## src/rtl/bytebeat_sample_mixer_if.sv

```systemverilog
`default_nettype none
// ============================================================================
//  Module   : bytebeat_sample_mixer_if
//  Brief    : Channel-side and PWM-side handshake bundle of the sample mixer.
//  Revision : 1.0 - initial release
// ============================================================================
interface bytebeat_sample_mixer_if #(
    parameter int N_CH = 8,
    parameter int W    = 8
);
    logic [N_CH*W-1:0] ch_data;
    logic [N_CH-1:0]   ch_vld;
    logic [N_CH-1:0]   ch_rdy;
    logic [N_CH-1:0]   ch_mask;
    logic [W-1:0]      mix_out;
    logic              mix_vld;
    logic              mix_rdy;
    logic              ovr_clr;
    logic              overrun;

    // master: generators + PWM stage side; slave: the mixer itself
    modport master (
        output ch_data, ch_vld, ch_mask, mix_rdy, ovr_clr,
        input  ch_rdy, mix_out, mix_vld, overrun
    );

    modport slave (
        input  ch_data, ch_vld, ch_mask, mix_rdy, ovr_clr,
        output ch_rdy, mix_out, mix_vld, overrun
    );
endinterface
`default_nettype wire

```

## src/rtl/bytebeat_sample_mixer.sv

```systemverilog
`default_nettype none
// ============================================================================
//  Module   : bytebeat_sample_mixer
//  Brief    : Averages the enabled PCM channels once per sample period.
//  Revision : 1.0 - initial release
// ============================================================================
module bytebeat_sample_mixer #(
    parameter int N_CH     = 8,
    parameter int W        = 8,
    parameter int TICK_DIV = 256
) (
    input  wire logic               clk,
    input  wire logic               rst_n,
    bytebeat_sample_mixer_if.slave  bus
);

    localparam int IW  = $clog2(N_CH);
    localparam int CW  = IW + 1;
    localparam int SW  = W + IW;
    localparam int STW = $clog2(SW);
    localparam int TW  = $clog2(TICK_DIV);

    localparam logic [W-1:0]   c_MID      = {1'b1, {(W-1){1'b0}}};
    localparam logic [TW-1:0]  c_TICK_END = TW'(TICK_DIV - 1);
    localparam logic [IW-1:0]  c_IDX_LAST = IW'(N_CH - 1);
    localparam logic [STW-1:0] c_STEP_END = STW'(SW - 1);
    localparam logic [CW-1:0]  c_CNT_ONE  = CW'(1);
    localparam logic [IW-1:0]  c_IDX_ONE  = IW'(1);
    localparam logic [STW-1:0] c_STEP_ONE = STW'(1);
    localparam logic [TW-1:0]  c_TICK_ONE = TW'(1);

    typedef enum logic [1:0] {
        S_IDLE  = 2'd0,
        S_ACCUM = 2'd1,
        S_DIV   = 2'd2,
        S_DONE  = 2'd3
    } state_t;

    state_t          r_state;
    state_t          w_state_nxt;

    logic [TW-1:0]   r_tick_cnt;
    logic            w_tick;

    logic [W-1:0]    r_hold [N_CH];
    logic            w_rdy;

    logic [N_CH-1:0] r_mask;
    logic [SW-1:0]   r_sum;
    logic [CW-1:0]   r_cnt;
    logic [IW-1:0]   r_idx;
    logic [CW-1:0]   r_rem;
    logic [STW-1:0]  r_step;

    logic [W-1:0]    w_hold_sel;
    logic [CW:0]     w_trial;
    logic            w_ge;
    logic [CW-1:0]   w_rem_nxt;

    logic [W-1:0]    r_mix_out;
    logic            r_mix_vld;
    logic            r_overrun;
    logic            w_ovr_set;

    // ------------------------------------------------------------------
    // Sample-period tick
    // ------------------------------------------------------------------
    assign w_tick = (r_tick_cnt == c_TICK_END);

    always_ff @(posedge clk or negedge rst_n) begin
        if (!rst_n) begin
            r_tick_cnt <= '0;
        end else if (w_tick) begin
            r_tick_cnt <= '0;
        end else begin
            r_tick_cnt <= r_tick_cnt + c_TICK_ONE;
        end
    end

    // ------------------------------------------------------------------
    // Per-channel holding registers; only refreshed while IDLE so the
    // accumulation sees a stable snapshot
    // ------------------------------------------------------------------
    assign w_rdy = (r_state == S_IDLE) && rst_n;

    generate
        for (genvar gi = 0; gi < N_CH; gi++) begin : g_hold
            always_ff @(posedge clk or negedge rst_n) begin
                if (!rst_n) begin
                    r_hold[gi] <= c_MID;
                end else if (bus.ch_vld[gi] && w_rdy) begin
                    r_hold[gi] <= bus.ch_data[gi*W +: W];
                end
            end
            assign bus.ch_rdy[gi] = w_rdy;
        end
    endgenerate

    // ------------------------------------------------------------------
    // Control FSM
    // ------------------------------------------------------------------
    always_ff @(posedge clk or negedge rst_n) begin
        if (!rst_n) begin
            r_state <= S_IDLE;
        end else begin
            r_state <= w_state_nxt;
        end
    end

    always_comb begin
        w_state_nxt = r_state;
        case (r_state)
            S_IDLE:  if (w_tick)                 w_state_nxt = S_ACCUM;
            S_ACCUM: if (r_idx == c_IDX_LAST)    w_state_nxt = S_DIV;
            S_DIV:   if (r_step == c_STEP_END)   w_state_nxt = S_DONE;
            S_DONE:                              w_state_nxt = S_IDLE;
            default:                             w_state_nxt = S_IDLE;
        endcase
    end

    // ------------------------------------------------------------------
    // Restoring divider step: r_sum shifts the dividend out and the
    // quotient in, one bit per cycle
    // ------------------------------------------------------------------
    assign w_hold_sel = r_hold[r_idx];
    assign w_trial    = {r_rem, r_sum[SW-1]};
    assign w_ge       = (w_trial >= {1'b0, r_cnt});
    assign w_rem_nxt  = w_ge ? CW'(w_trial - {1'b0, r_cnt}) : w_trial[CW-1:0];

    always_ff @(posedge clk or negedge rst_n) begin
        if (!rst_n) begin
            r_mask <= '0;
            r_sum  <= '0;
            r_cnt  <= '0;
            r_idx  <= '0;
            r_rem  <= '0;
            r_step <= '0;
        end else begin
            case (r_state)
                S_IDLE: begin
                    if (w_tick) begin
                        r_mask <= bus.ch_mask;
                        r_sum  <= '0;
                        r_cnt  <= '0;
                        r_idx  <= '0;
                        r_rem  <= '0;
                    end
                end
                S_ACCUM: begin
                    if (r_mask[r_idx]) begin
                        r_sum <= r_sum + SW'(w_hold_sel);
                        r_cnt <= r_cnt + c_CNT_ONE;
                    end
                    r_idx  <= r_idx + c_IDX_ONE;
                    r_step <= '0;
                end
                S_DIV: begin
                    r_sum  <= {r_sum[SW-2:0], w_ge};
                    r_rem  <= w_rem_nxt;
                    r_step <= r_step + c_STEP_ONE;
                end
                default: begin
                end
            endcase
        end
    end

    // ------------------------------------------------------------------
    // Output handshake and overrun flag
    // ------------------------------------------------------------------
    assign w_ovr_set = (r_state == S_DONE) && r_mix_vld && !bus.mix_rdy;

    always_ff @(posedge clk or negedge rst_n) begin
        if (!rst_n) begin
            r_mix_out <= c_MID;
            r_mix_vld <= 1'b0;
            r_overrun <= 1'b0;
        end else begin
            if (r_state == S_DONE) begin
                // an empty mask yields midscale silence instead of the x/0 result
                r_mix_out <= (r_cnt == '0) ? c_MID : r_sum[W-1:0];
                r_mix_vld <= 1'b1;
            end else if (bus.mix_rdy) begin
                r_mix_vld <= 1'b0;
            end

            if (w_ovr_set) begin
                r_overrun <= 1'b1;
            end else if (bus.ovr_clr) begin
                r_overrun <= 1'b0;
            end
        end
    end

    assign bus.mix_out = r_mix_out;
    assign bus.mix_vld = r_mix_vld;
    assign bus.overrun = r_overrun;

    a_tick_only_in_idle : assert property (
        @(posedge clk) disable iff (!rst_n) w_tick |-> (r_state == S_IDLE)
    );

endmodule
`default_nettype wire

```

## src/flat_wrapper.sv

```systemverilog
// flat-port wrapper written by rule: the top's interface ports become plain ports
module bytebeat_sample_mixer_flat 
#(
    parameter int N_CH     = 8,
    parameter int W        = 8,
    parameter int TICK_DIV = 256
)
  (clk, rst_n, bus_ch_data, bus_ch_vld, bus_ch_mask, bus_mix_rdy, bus_ovr_clr, bus_ch_rdy, bus_mix_out, bus_mix_vld, bus_overrun);
  bytebeat_sample_mixer_if #(.N_CH(N_CH), .W(W)) bus_i ();
  input  wire logic clk;
  input  wire logic rst_n;
  input wire logic [$bits(bus_i.ch_data)-1:0] bus_ch_data;
  input wire logic [$bits(bus_i.ch_vld)-1:0] bus_ch_vld;
  input wire logic [$bits(bus_i.ch_mask)-1:0] bus_ch_mask;
  input wire logic [$bits(bus_i.mix_rdy)-1:0] bus_mix_rdy;
  input wire logic [$bits(bus_i.ovr_clr)-1:0] bus_ovr_clr;
  output wire logic [$bits(bus_i.ch_rdy)-1:0] bus_ch_rdy;
  output wire logic [$bits(bus_i.mix_out)-1:0] bus_mix_out;
  output wire logic [$bits(bus_i.mix_vld)-1:0] bus_mix_vld;
  output wire logic [$bits(bus_i.overrun)-1:0] bus_overrun;
  assign bus_i.ch_data = bus_ch_data;
  assign bus_i.ch_vld = bus_ch_vld;
  assign bus_i.ch_mask = bus_ch_mask;
  assign bus_i.mix_rdy = bus_mix_rdy;
  assign bus_i.ovr_clr = bus_ovr_clr;
  assign bus_ch_rdy = bus_i.ch_rdy;
  assign bus_mix_out = bus_i.mix_out;
  assign bus_mix_vld = bus_i.mix_vld;
  assign bus_overrun = bus_i.overrun;
  bytebeat_sample_mixer #(.N_CH(N_CH), .W(W), .TICK_DIV(TICK_DIV)) u_core (.clk(clk), .rst_n(rst_n), .bus(bus_i));
endmodule
```

## config.mk

```make
export PLATFORM = asap7
export DESIGN_NAME = bytebeat_sample_mixer_flat
export DESIGN_NICKNAME = d
export VERILOG_FILES = /design/src/rtl/bytebeat_sample_mixer_if.sv /design/src/rtl/bytebeat_sample_mixer.sv /design/src/flat_wrapper.sv
export SDC_FILE = /design/constraint.sdc
export NUM_CORES = 1
export LEC_CHECK = 0
export BUFFER_PORTS_ARGS = -buffer_cell BUFx2_ASAP7_75t_R
export CAP_MARGIN = 20
export CORE_ASPECT_RATIO = 0.8
export CORE_MARGIN = 0.75
export CORE_UTILIZATION = 50
export CORNER = BC
export CTS_CLUSTER_DIAMETER = 30
export DETAILED_ROUTE_END_ITERATION = 7
export PLACE_DENSITY = 0.82
export SYNTH_ARGS = -nofsm -noshare
export SYNTH_HDL_FRONTEND = slang
export SYNTH_SLANG_ARGS = --single-unit
export TNS_END_PERCENT = 20
```

## constraint.sdc

```tcl
# times in ps, capacitances in fF
create_clock -name clk -period 585 [get_ports clk]
set_input_delay 87.75 -clock clk [delete_from_list [all_inputs] [get_ports clk]]
set_output_delay 87.75 -clock clk [all_outputs]
set_load 1 [all_outputs]
```

Word level (Yosys, flattened, before mapping)
Index checks and enable logic that the tools add are counted.
{ "op_classes": {"addsub": 6, "magnitude_cmp": 3, "eq_ne": 10, "muxes": 26, "bitwise_logic": 1, "reduce_logical": 26} }
{ "ops": {"columns": ["operator", "count"], "rows": [
  ["$pmux 11 s3", 1],
  ["$mux 8", 4],
  ["$bmux 8 s3", 1],
  ["$pmux 4 s2", 3],
  ["$mux 11", 2],
  ["$mux 4", 3],
  ["$add 11x8->11", 1],
  ["$logic_and 1x1->1", 11],
  ["$reduce_bool 2->1", 5],
  ["$reduce_and 3->1", 3],
  ["$add 4x1->4 const B", 2],
  ["$add 8x1->8 const B", 1],
  ["$eq 8x8->1 const B", 1],
  ["$ne 2x1->1 const B", 4],
  ["$pmux 2 s4", 1],
  ["$mux 2", 3],
  ["$pmux 3 s2", 1],
  ["$reduce_and 2->1", 3],
  ["$ge 5x4->1", 1],
  ["$mux 1", 5],
  ["$eq 2x2->1 const B", 2],
  ["$eq 4x4->1 const B", 1],
  ["$ge 4x4->1 const B", 1],
  ["$logic_not 4->1", 1],
  ["other kinds (11)", 11]
]} }
{ "word_totals": {"regBits": 118, "in_bits": 84, "output_inout_bits": 18, "wordCells": 91} }

Depth between registers and ports, before layout
Gate-level depths: netlist of run 1.
{ "depth": {"ltp_word": 7, "ltp_mapped": 14, "ltp_nobuf": 12} }

Worst setup path before layout of run 1
OpenSTA, ideal clock, no wires.
{ "synth_path": {"path_type": "register -> register", "start": "register u_core.r_idx[0]", "end": "register u_core.r_sum[10]", "setup_time_ps": 5.9, "arrival_ps": 315.1, "required_ps": 579.1, "setup_slack_ps": 264.0, "stages_incl_launch_ff": 15, "path_buffers": 2, "period_less_slack_ps": 321.0, "path_cell_list": "DFFASRHQNx1 BUFx6f BUFx3 NAND2x1 OA211x2 AOI21x1 AO21x1 INVx1 FAx1 OA33x2 AO221x1 NAND2x1 AOI22x1 OR4x1 OA211x2"} }
{ "synth_via": {"elab_chain_cells": 7, "elab_cells_between_ends": 11, "classes_between": "1 x add/sub; 1 x eq/ne; 7 x mux; 1 x bitwise; 1 x reduce/logical"} }
{ "synth_rtl": {"columns": ["item", "line", "rtl"], "rows": [
  ["from (decl)", "bytebeat_sample_mixer.sv:51", "logic [IW-1:0] r_idx;"],
  ["from (signal assigned)", "bytebeat_sample_mixer.sv:154", "r_idx <= r_idx + c_IDX_ONE;"],
  ["$not 3->4 (implied by the code)", "bytebeat_sample_mixer.sv:125", "assign w_hold_sel = r_hold[r_idx];"],
  ["$bmux 8 s3", "bytebeat_sample_mixer.sv:125", null],
  ["$mux 8 (implied by the code) (2 in series)", "bytebeat_sample_mixer.sv:125", null],
  ["$add 11x8->11", "bytebeat_sample_mixer.sv:151", "r_sum <= r_sum + SW'(w_hold_sel);"],
  ["$mux 11", "bytebeat_sample_mixer.sv:150", "if (r_mask[r_idx]) begin"],
  ["$pmux 11 s3", "bytebeat_sample_mixer.sv:139", "case (r_state)"],
  ["to (signal assigned)", "bytebeat_sample_mixer.sv:151", null],
  ["to (signal assigned)", "bytebeat_sample_mixer.sv:158", "r_sum <= {r_sum[SW-2:0], w_ge};"],
  ["to (decl)", "bytebeat_sample_mixer.sv:49", "logic [SW-1:0] r_sum;"]
]} }
Several ways; a longest one is shown, not always the timed one. The select of a mux whose other input is x is not followed.
A chain may end at the register's enable or synchronous reset.

Final worst setup path of run 1
{ "layout_path": {"start": "register u_core.r_idx[1]", "end": "register u_core.r_sum[10]"} }
The elaborated chain is that of the path after synthesis.

==> flow_metrics.env, run 1 <==
export IMPL_maxSlewViolCount=0
export IMPL_finalPower_uw=713
export IMPL_overflow=0
export IMPL_reg2reg_to="u_core.r_sum[10]$_DFFE_PN0P_"
export IMPL_std_cell_rows=46
export IMPL_io_pins=102
export IMPL_cp_slowest_stage_delay_ps=84
export IMPL_ys_ff_latch=118
export IMPL_die_w_um=17.1
export IMPL_ctsHoldBuffers=0
export IMPL_viasPerCell=7.06
export IMPL_cts_root_buf="BUFx4"
export IMPL_synth_top_area_share_pct=45.7
export IMPL_n_fill_cell=997
export IMPL_syn_to_final_growth_pct=17.1
export IMPL_postSynthAreaPerCell_um2=0.145
export IMPL_setup_tns_ps=0
export IMPL_critPathMaxFanout=21
export IMPL_yosys_area_top_type="DFFASRHQNx1"
export IMPL_holdWs_ps=33.2
export IMPL_cts_tree="built"
export IMPL_n_antenna_cell=0
export IMPL_rr_worst_depth=12
export IMPL_grt_pass1_wl_mm=3.00
export IMPL_wl_per_cell_um=1.90
export IMPL_drc=0
export IMPL_timing_rr_start="u_core.r_idx[1]$_DFFE_PN0P_"
export IMPL_dieArea_um2=240
export IMPL_first_global_vias=6259
export IMPL_globalplace_congestion=0.572
export IMPL_core_um2=194
export IMPL_leakage_uw=0.0568
export IMPL_ys_warn_count=1
export IMPL_cp_end_kind="register"
export IMPL_hold_path_class="primary input to asynchronous set/reset pin"
export IMPL_cp_arrival_ps=467
export IMPL_cts_resized_gates=0
export IMPL_yosysSeqAreaShare_pct=45.7
export IMPL_worst_pin_slew_ps=158
export IMPL_dp_hpwl_mm=1.38
export IMPL_vias=6878
export IMPL_die_height_um=14.0
export IMPL_cp_endpoint="u_core.r_sum[10]$_DFFE_PN0P_"
export IMPL_synthTopCellsByArea="DFFASRHQNx1 (46%), AO21x1 (7.8%), NOR2x1 (6.5%)"
export IMPL_clk_latency_ps=62
export IMPL_drt_iter0_markers=189
export IMPL_critPathKind="register to register"
export IMPL_start_kind="register"
export IMPL_totalWireLength_mm=1.86
export IMPL_start_util_pct=50.5
export IMPL_first_pass_iters=4
export IMPL_grt_max_degree=75
export IMPL_synth_cell_types=44
export IMPL_relSlewSlack_pct=50.6
export IMPL_cellPowerDensity_mw_per_mm2=6210
export IMPL_syn_cell_area_um2=98.0
export IMPL_ys_flop_type="DFFASRHQNx1"
export IMPL_cts_buffer_depth=2
export IMPL_layout_drive_gt1_share_pct=29.6
export IMPL_fmax_mhz=2430
export IMPL_slowest_stage="DFFASRHQNx1"
export IMPL_cts_sinks=118
export IMPL_cp_data_required_time_ps=641
export IMPL_clkTransAtPathRegs_ps=11
export IMPL_hold_viol=0
export IMPL_syn_inst=675
export IMPL_synth_async_sr_flop_share_pct=100
export IMPL_cts_made_buffers=17
export IMPL_fin_crit_ps=411
export IMPL_cts_setup_buffers=0
export IMPL_crit_chain="INVx1 > AND2x2 > AOI21x1 > AO21x1 > INVx1 > FAx1 > OA33x2 > AO221x1 > NAND2x1 > AOI22x1 > OR4x1 > OA211x2"
export IMPL_fin_skew_ps=3.89
export IMPL_period_share_pct=70.3
export IMPL_worstSetupStartpoint="u_core.r_idx[1]$_DFFE_PN0P_"
export IMPL_track_usage_pct=9.64
export IMPL_setup_violations=0
export IMPL_ant_nets=0
export IMPL_cp_common_cell="INVx1"
export IMPL_r2r_slack_ps=174
export IMPL_htreeDepth=4
export IMPL_max_cap_violations=0
export IMPL_status="finished clean"
export IMPL_max_vdd_ir_drop_uv=3410
export IMPL_post_route_util_pct=59.2
export IMPL_nets=958
export IMPL_io_buffers=101
export IMPL_rsz0062_at_grt="false"
[cell type report]
class                      instances  area, um2  area share [%]
multi-input combinational        449       46.7            40.7
sequential                       118       44.7            39.0
timing repair buffer             104       7.70            6.71
tie                              118       5.16            4.50
clock buffer                      21       4.13            3.60
inverter                          62       2.74            2.39
tap                               92       2.68            2.34
clock inverter                    10      0.846           0.737
[cells by family (layout without fill, tap and decap cells)]
logic type                 count (synthesis)  in the layout  synth area share (%)
DFF                                      118            118                  45.7
and+or+nand+nor                          214            214                  19.9
buffers and inverters                    107            197                  6.62
adders and majority gates                  8              8                  1.37
xor gates and xnor gates                  15             15                  2.47
AOI/OAI and AO/OA                        212            212                  23.9
other                                      1            118                0.0446
[where the power goes]
part           internal (uW)  leakage (uW)  switching [uW]
Clock                    205       0.00451             136
Sequential               237        0.0128            19.2
Combinational           58.4        0.0394            57.2
Total                    500        0.0568             213
[routing by layer]
layer | global-route usage (%) | wire (um) | part of all wire (%)
M2 | 24.0 | 731 | 39
M3 | 17.5 | 853 | 46
M4 | 3.71 | 216 | 12
M5 | 2.32 | 53 | 2.9
M6 | 0 | 0 | 0
M7 | 0 | 0 | 0
[sequential cells by signal (all words and copies together) (netlist names)]
name,cells
u_core.bus.mix_vld,1
u_core.bus.overrun,1
u_core.r_tick_cnt,8
u_core.r_rem,4
u_core.r_idx,3
u_core.bus.mix_out,8
u_core.r_sum,11
u_core.r_hold,64
u_core.r_step,4
u_core.r_mask,8
u_core.r_state,2
u_core.r_cnt,4
[per-stage QoR]
stage | setup WS [ps] | instances | cell area [um2]
finish | 174 | 974 | 115
global route | 159 | 974 | 115
CTS | 176 | 974 | 115
detailed placement | 178 | 943 | 110
global placement | 187 | 943 | 110
floorplan | 264 | 792 | 103
[worst max-delay path, delay by kind of cell, from the launching register on]
family                     cells  cell delay, ps
AOI/OAI and AO/OA              6             139
adders and majority gates      1              25
buffers and inverters          2              75
DFF                            1              84
and+or+nand+nor                3              78
[synth_stat cells, drive strengths merged, types with 2 or more instances]
library cell	count
AND2	37
AND3	16
AND4	4
AO21	87
AO211	3
AO22	3
AO221	3
AO32	8
AOI21	20
AOI211	6
AOI22	2
BUF	45
DFFASRHQN	118
FA	4
INV	62
MAJ	4
NAND2	40
NAND3	3
NOR2	73
NOR3	2
OA21	25
OA211	27
OAI21	9
OAI22	14
OR2	9
OR3	22
OR4	4
OR5	3
XNOR2	8
XOR2	7
[worst min-delay path by stage]
stage / startpoint / depth (start not counted) / slack, ps / to
after floorplan: u_core.bus.mix_out[3]$_DFFE_PN0P_ / 1 / 37 / u_core.bus.mix_out[3]$_DFFE_PN0P_
after global placement: u_core.bus.mix_out[5]$_DFFE_PN0P_ / 1 / 39 / u_core.bus.mix_out[5]$_DFFE_PN0P_
after detailed placement: u_core.bus.mix_out[4]$_DFFE_PN0P_ / 1 / 39 / u_core.bus.mix_out[4]$_DFFE_PN0P_
after CTS: bus_ch_data[56] / 2 / 37 / u_core.r_hold[0]$_DFFE_PN0P_
after global routing: bus_ch_data[56] / 2 / 36 / u_core.r_hold[0]$_DFFE_PN0P_
final: rst_n / 1 / 33 / u_core.bus.mix_vld$_DFFE_PN0P_
[layout by cell type (no fill, tap or decap), drive strengths merged, types with 3 or more instances in the layout]
| cell type | count |
|---|---|
| AND4 | 4 |
| AND3 | 16 |
| AOI211 | 6 |
| OR5 | 3 |
| FA | 4 |
| OA211 | 27 |
| OR2 | 9 |
| AND2 | 37 |
| INV | 72 |
| OA21 | 25 |
| BUF | 125 |
| OR4 | 4 |
| DFFASRHQN | 118 |
| OAI22 | 14 |
| XOR2 | 7 |
| OR3 | 22 |
| NAND2 | 40 |
| OAI21 | 9 |
| NAND3 | 3 |
| AO21 | 87 |
| AO221 | 3 |
| XNOR2 | 8 |
| MAJ | 4 |
| AO32 | 8 |
| AO22 | 3 |
| TIEHI | 118 |
| NOR2 | 73 |
| AOI21 | 20 |
| AO211 | 3 |
Power figures use the tool's default switching activity.
==> inputs of run 2 (changes only) <==
Settings changed: ABC_AREA set to 1, PLACE_DENSITY 0.82 to 0.85.
Clock period 585 ps to 360 ps, I/O delays scaled along.
==> flow_metrics.env, run 2 <==
export IMPL_ys_warn_count=1
export IMPL_clkTransAtPathRegs_ps=11
export IMPL_cts_sinks=118
export IMPL_first_pass_iters=4
export IMPL_cp_arrival_ps=367
export IMPL_regMostFlops="u_core.r_hold"
export IMPL_wl_m2_um=799
export IMPL_cellPowerDensity_mw_per_mm2=9830
export IMPL_period_share_pct=89.1
export IMPL_synth_cell_types=39
export IMPL_drt_iter0_markers=209
export IMPL_yosys_area_top_type="DFFASRHQNx1"
export IMPL_ant_nets=0
export IMPL_synth_async_sr_flop_share_pct=100
export IMPL_max_vdd_ir_drop_uv=6200
export IMPL_grt_max_degree=117
export IMPL_htreeDepth=4
export IMPL_overflow=0
export IMPL_dp_hpwl_mm=1.57
export IMPL_syn_to_final_growth_pct=16.2
export IMPL_worst_pin_slew_ps=289
export IMPL_holdPathStages=2
export IMPL_fin_area_um2=121
export IMPL_critPathMaxFanout=28
export IMPL_relSlewSlack_pct=9.60
export IMPL_critPathKind="register to register"
export IMPL_cts_made_buffers=17
export IMPL_std_cell_rows=47
export IMPL_syn_cell_area_um2=104
export IMPL_hold_viol=0
export IMPL_core_um2=204
export IMPL_layout_drive_gt1_share_pct=26.3
export IMPL_register_area_um2=44.7
export IMPL_start_kind="register"
export IMPL_die_height_um=14.4
export IMPL_cts_buffer_depth=2
export IMPL_setup_tns_ps=0
export IMPL_cts_resized_gates=0
export IMPL_fin_crit_ps=321
export IMPL_n_fill_cell=1025
export IMPL_netlist_top_cells_count="DFFASRHQNx1 (118), INVx1 (102), NAND2x1 (86), AO21x1 (74), AND3x1 (54)"
export IMPL_synthTopCellsByArea="DFFASRHQNx1 (43%), NAND2x1 (7.2%), AO21x1 (6.2%)"
export IMPL_n_antenna_cell=0
export IMPL_maxSlewViolCount=0
export IMPL_setup_violations=0
export IMPL_fmax_mhz=3120
export IMPL_postSynthAreaPerCell_um2=0.138
export IMPL_max_cap_violations=0
export IMPL_hold_path_class="primary input to register"
export IMPL_yosysSeqAreaShare_pct=42.9
export IMPL_globalplace_congestion=0.595
export IMPL_cp_end_kind="register"
export IMPL_viasPerCell=6.81
export IMPL_dieArea_um2=255
export IMPL_drc=0
export IMPL_grt_pass1_wl_mm=3.26
export IMPL_placed_area_um2=116
export IMPL_wl_per_cell_um=1.93
export IMPL_cp_data_required_time_ps=406
export IMPL_rr_worst_depth=13
export IMPL_vias=7284
export IMPL_top_layer_used="M5"
export IMPL_nets=1050
export IMPL_status="finished clean"
export IMPL_multi_input_area_um2=49.9
export IMPL_synth_most_common_cell="DFFASRHQNx1"
export IMPL_track_usage_pct=10.1
export IMPL_cts_tree="built"
export IMPL_final_cell_mix="DFFASRHQNx1 (118), TIEHIx1 (118), BUFx2 (103), INVx1 (102), NAND2x1 (86)"
export IMPL_die_w_um=17.7
export IMPL_synth_top_area_share_pct=42.9
export IMPL_io_buffers=101
export IMPL_io_pins=102
export IMPL_start_util_pct=51.1
export IMPL_leakage_uw=0.0643
export IMPL_cts_root_buf="BUFx4"
export IMPL_top_regs="u_core.r_hold: 64 flops, u_core.r_sum: 11 flops"
export IMPL_rsz0062_at_grt="false"
export IMPL_ys_flop_type="DFFASRHQNx1"
export IMPL_clk_latency_ps=66
export IMPL_first_global_vias=6574
export IMPL_wl_m4_um=291
export IMPL_largest_reg_flops=64
export IMPL_m3WireLength_um=917
export IMPL_fin_skew_ps=8.09
export IMPL_totalWireLength_mm=2.06
export IMPL_post_route_util_pct=59.4
export IMPL_syn_inst=756
export IMPL_ys_ff_latch=118
[run 2: through the flow]
step / hold WS, ps / std cells / total power (uW) / setup WS [ps]
after floorplan: 28.2 / 873 / 567 / 77.7
after global placement: 36.6 / 1035 / 614 / 56.5
after detailed placement: 36.9 / 1035 / 616 / 51.0
after CTS: 2.31 / 1069 / 1190 / 43.5
after global routing: 0.254 / 1069 / 1220 / 23.5
final: 1.96 / 1069 / 1190 / 39.1
[run 2: final cells by class]
cell class,instances,area share [%]
inverter,110,4.12
clock buffer,23,3.66
multi-input combinational,485,41.2
tie,118,4.26
sequential,118,36.9
tap,94,2.26
clock inverter,9,0.649
timing repair buffer,112,7.00
[run 2: report_power, final]
part           total (uW)  switching (uW)  internal (uW)
sequential            416            23.3            392
combinational         196             110           85.6
clock                 580             224            356
total                1190             358            834
[run 2: worst paths after layout]
check	from	to	slack [ps]
worst max register to register	u_core.r_idx[0]$_DFFE_PN0P_	u_core.r_sum[8]$_DFFE_PN0P_	39
worst max-delay path	u_core.r_idx[0]$_DFFE_PN0P_	u_core.r_sum[8]$_DFFE_PN0P_	39
min in group asynchronous	rst_n	u_core.bus.mix_vld$_DFFE_PN0P_	7
max in group asynchronous	rst_n	u_core.r_hold[31]$_DFFE_PN1P_	195
worst min-delay path	bus_ch_data[35]	u_core.r_hold[27]$_DFFE_PN0P_	2
worst min register to register	u_core.r_tick_cnt[0]$_DFF_PN0_	u_core.r_tick_cnt[0]$_DFF_PN0_	36
[run 2: repair_timing]
item                                    in CTS  in global routing
setup buffers                                0                  0
hold buffers                                 2                  0
hold endpoints to repair                     2                  0
endpoints found under the setup margin       0                  0
[run 2: kinds of logic (layout without fill, tap and decap cells)]
family | after synthesis | after routing | synth area share [%]
simple gates | 244 | 244 | 22.4
compound gates | 226 | 226 | 23.0
buf+inv | 152 | 254 | 9.25
flops | 118 | 118 | 42.9
xor+xnor | 11 | 11 | 1.69
fa+ha+maj | 4 | 4 | 0.783
other cells | 1 | 118 | 0.0419
[run 2: critical path, stage by stage, from the launching register on]
cell and delay (ps):
DFFASRHQNx1 59, BUFx6f 31, NOR2x2 24, INVx2 19, OA22x2 19, AO21x1 15
AND3x4 23, NOR2x1 12, NAND2x1 11, BUFx3 23, INVx2 23, NAND2x1 15
AOI21x1 12, NOR2x2 7
[run 2: metal layers]
metal | track usage (%) | vias up
M1 | - | 2733
M2 | 26.5 | 3925
M3 | 17.8 | 558
M4 | 3.76 | 68
M5 | 1.98 | 0
M6 | 0 | 0
M7 | 0 | -
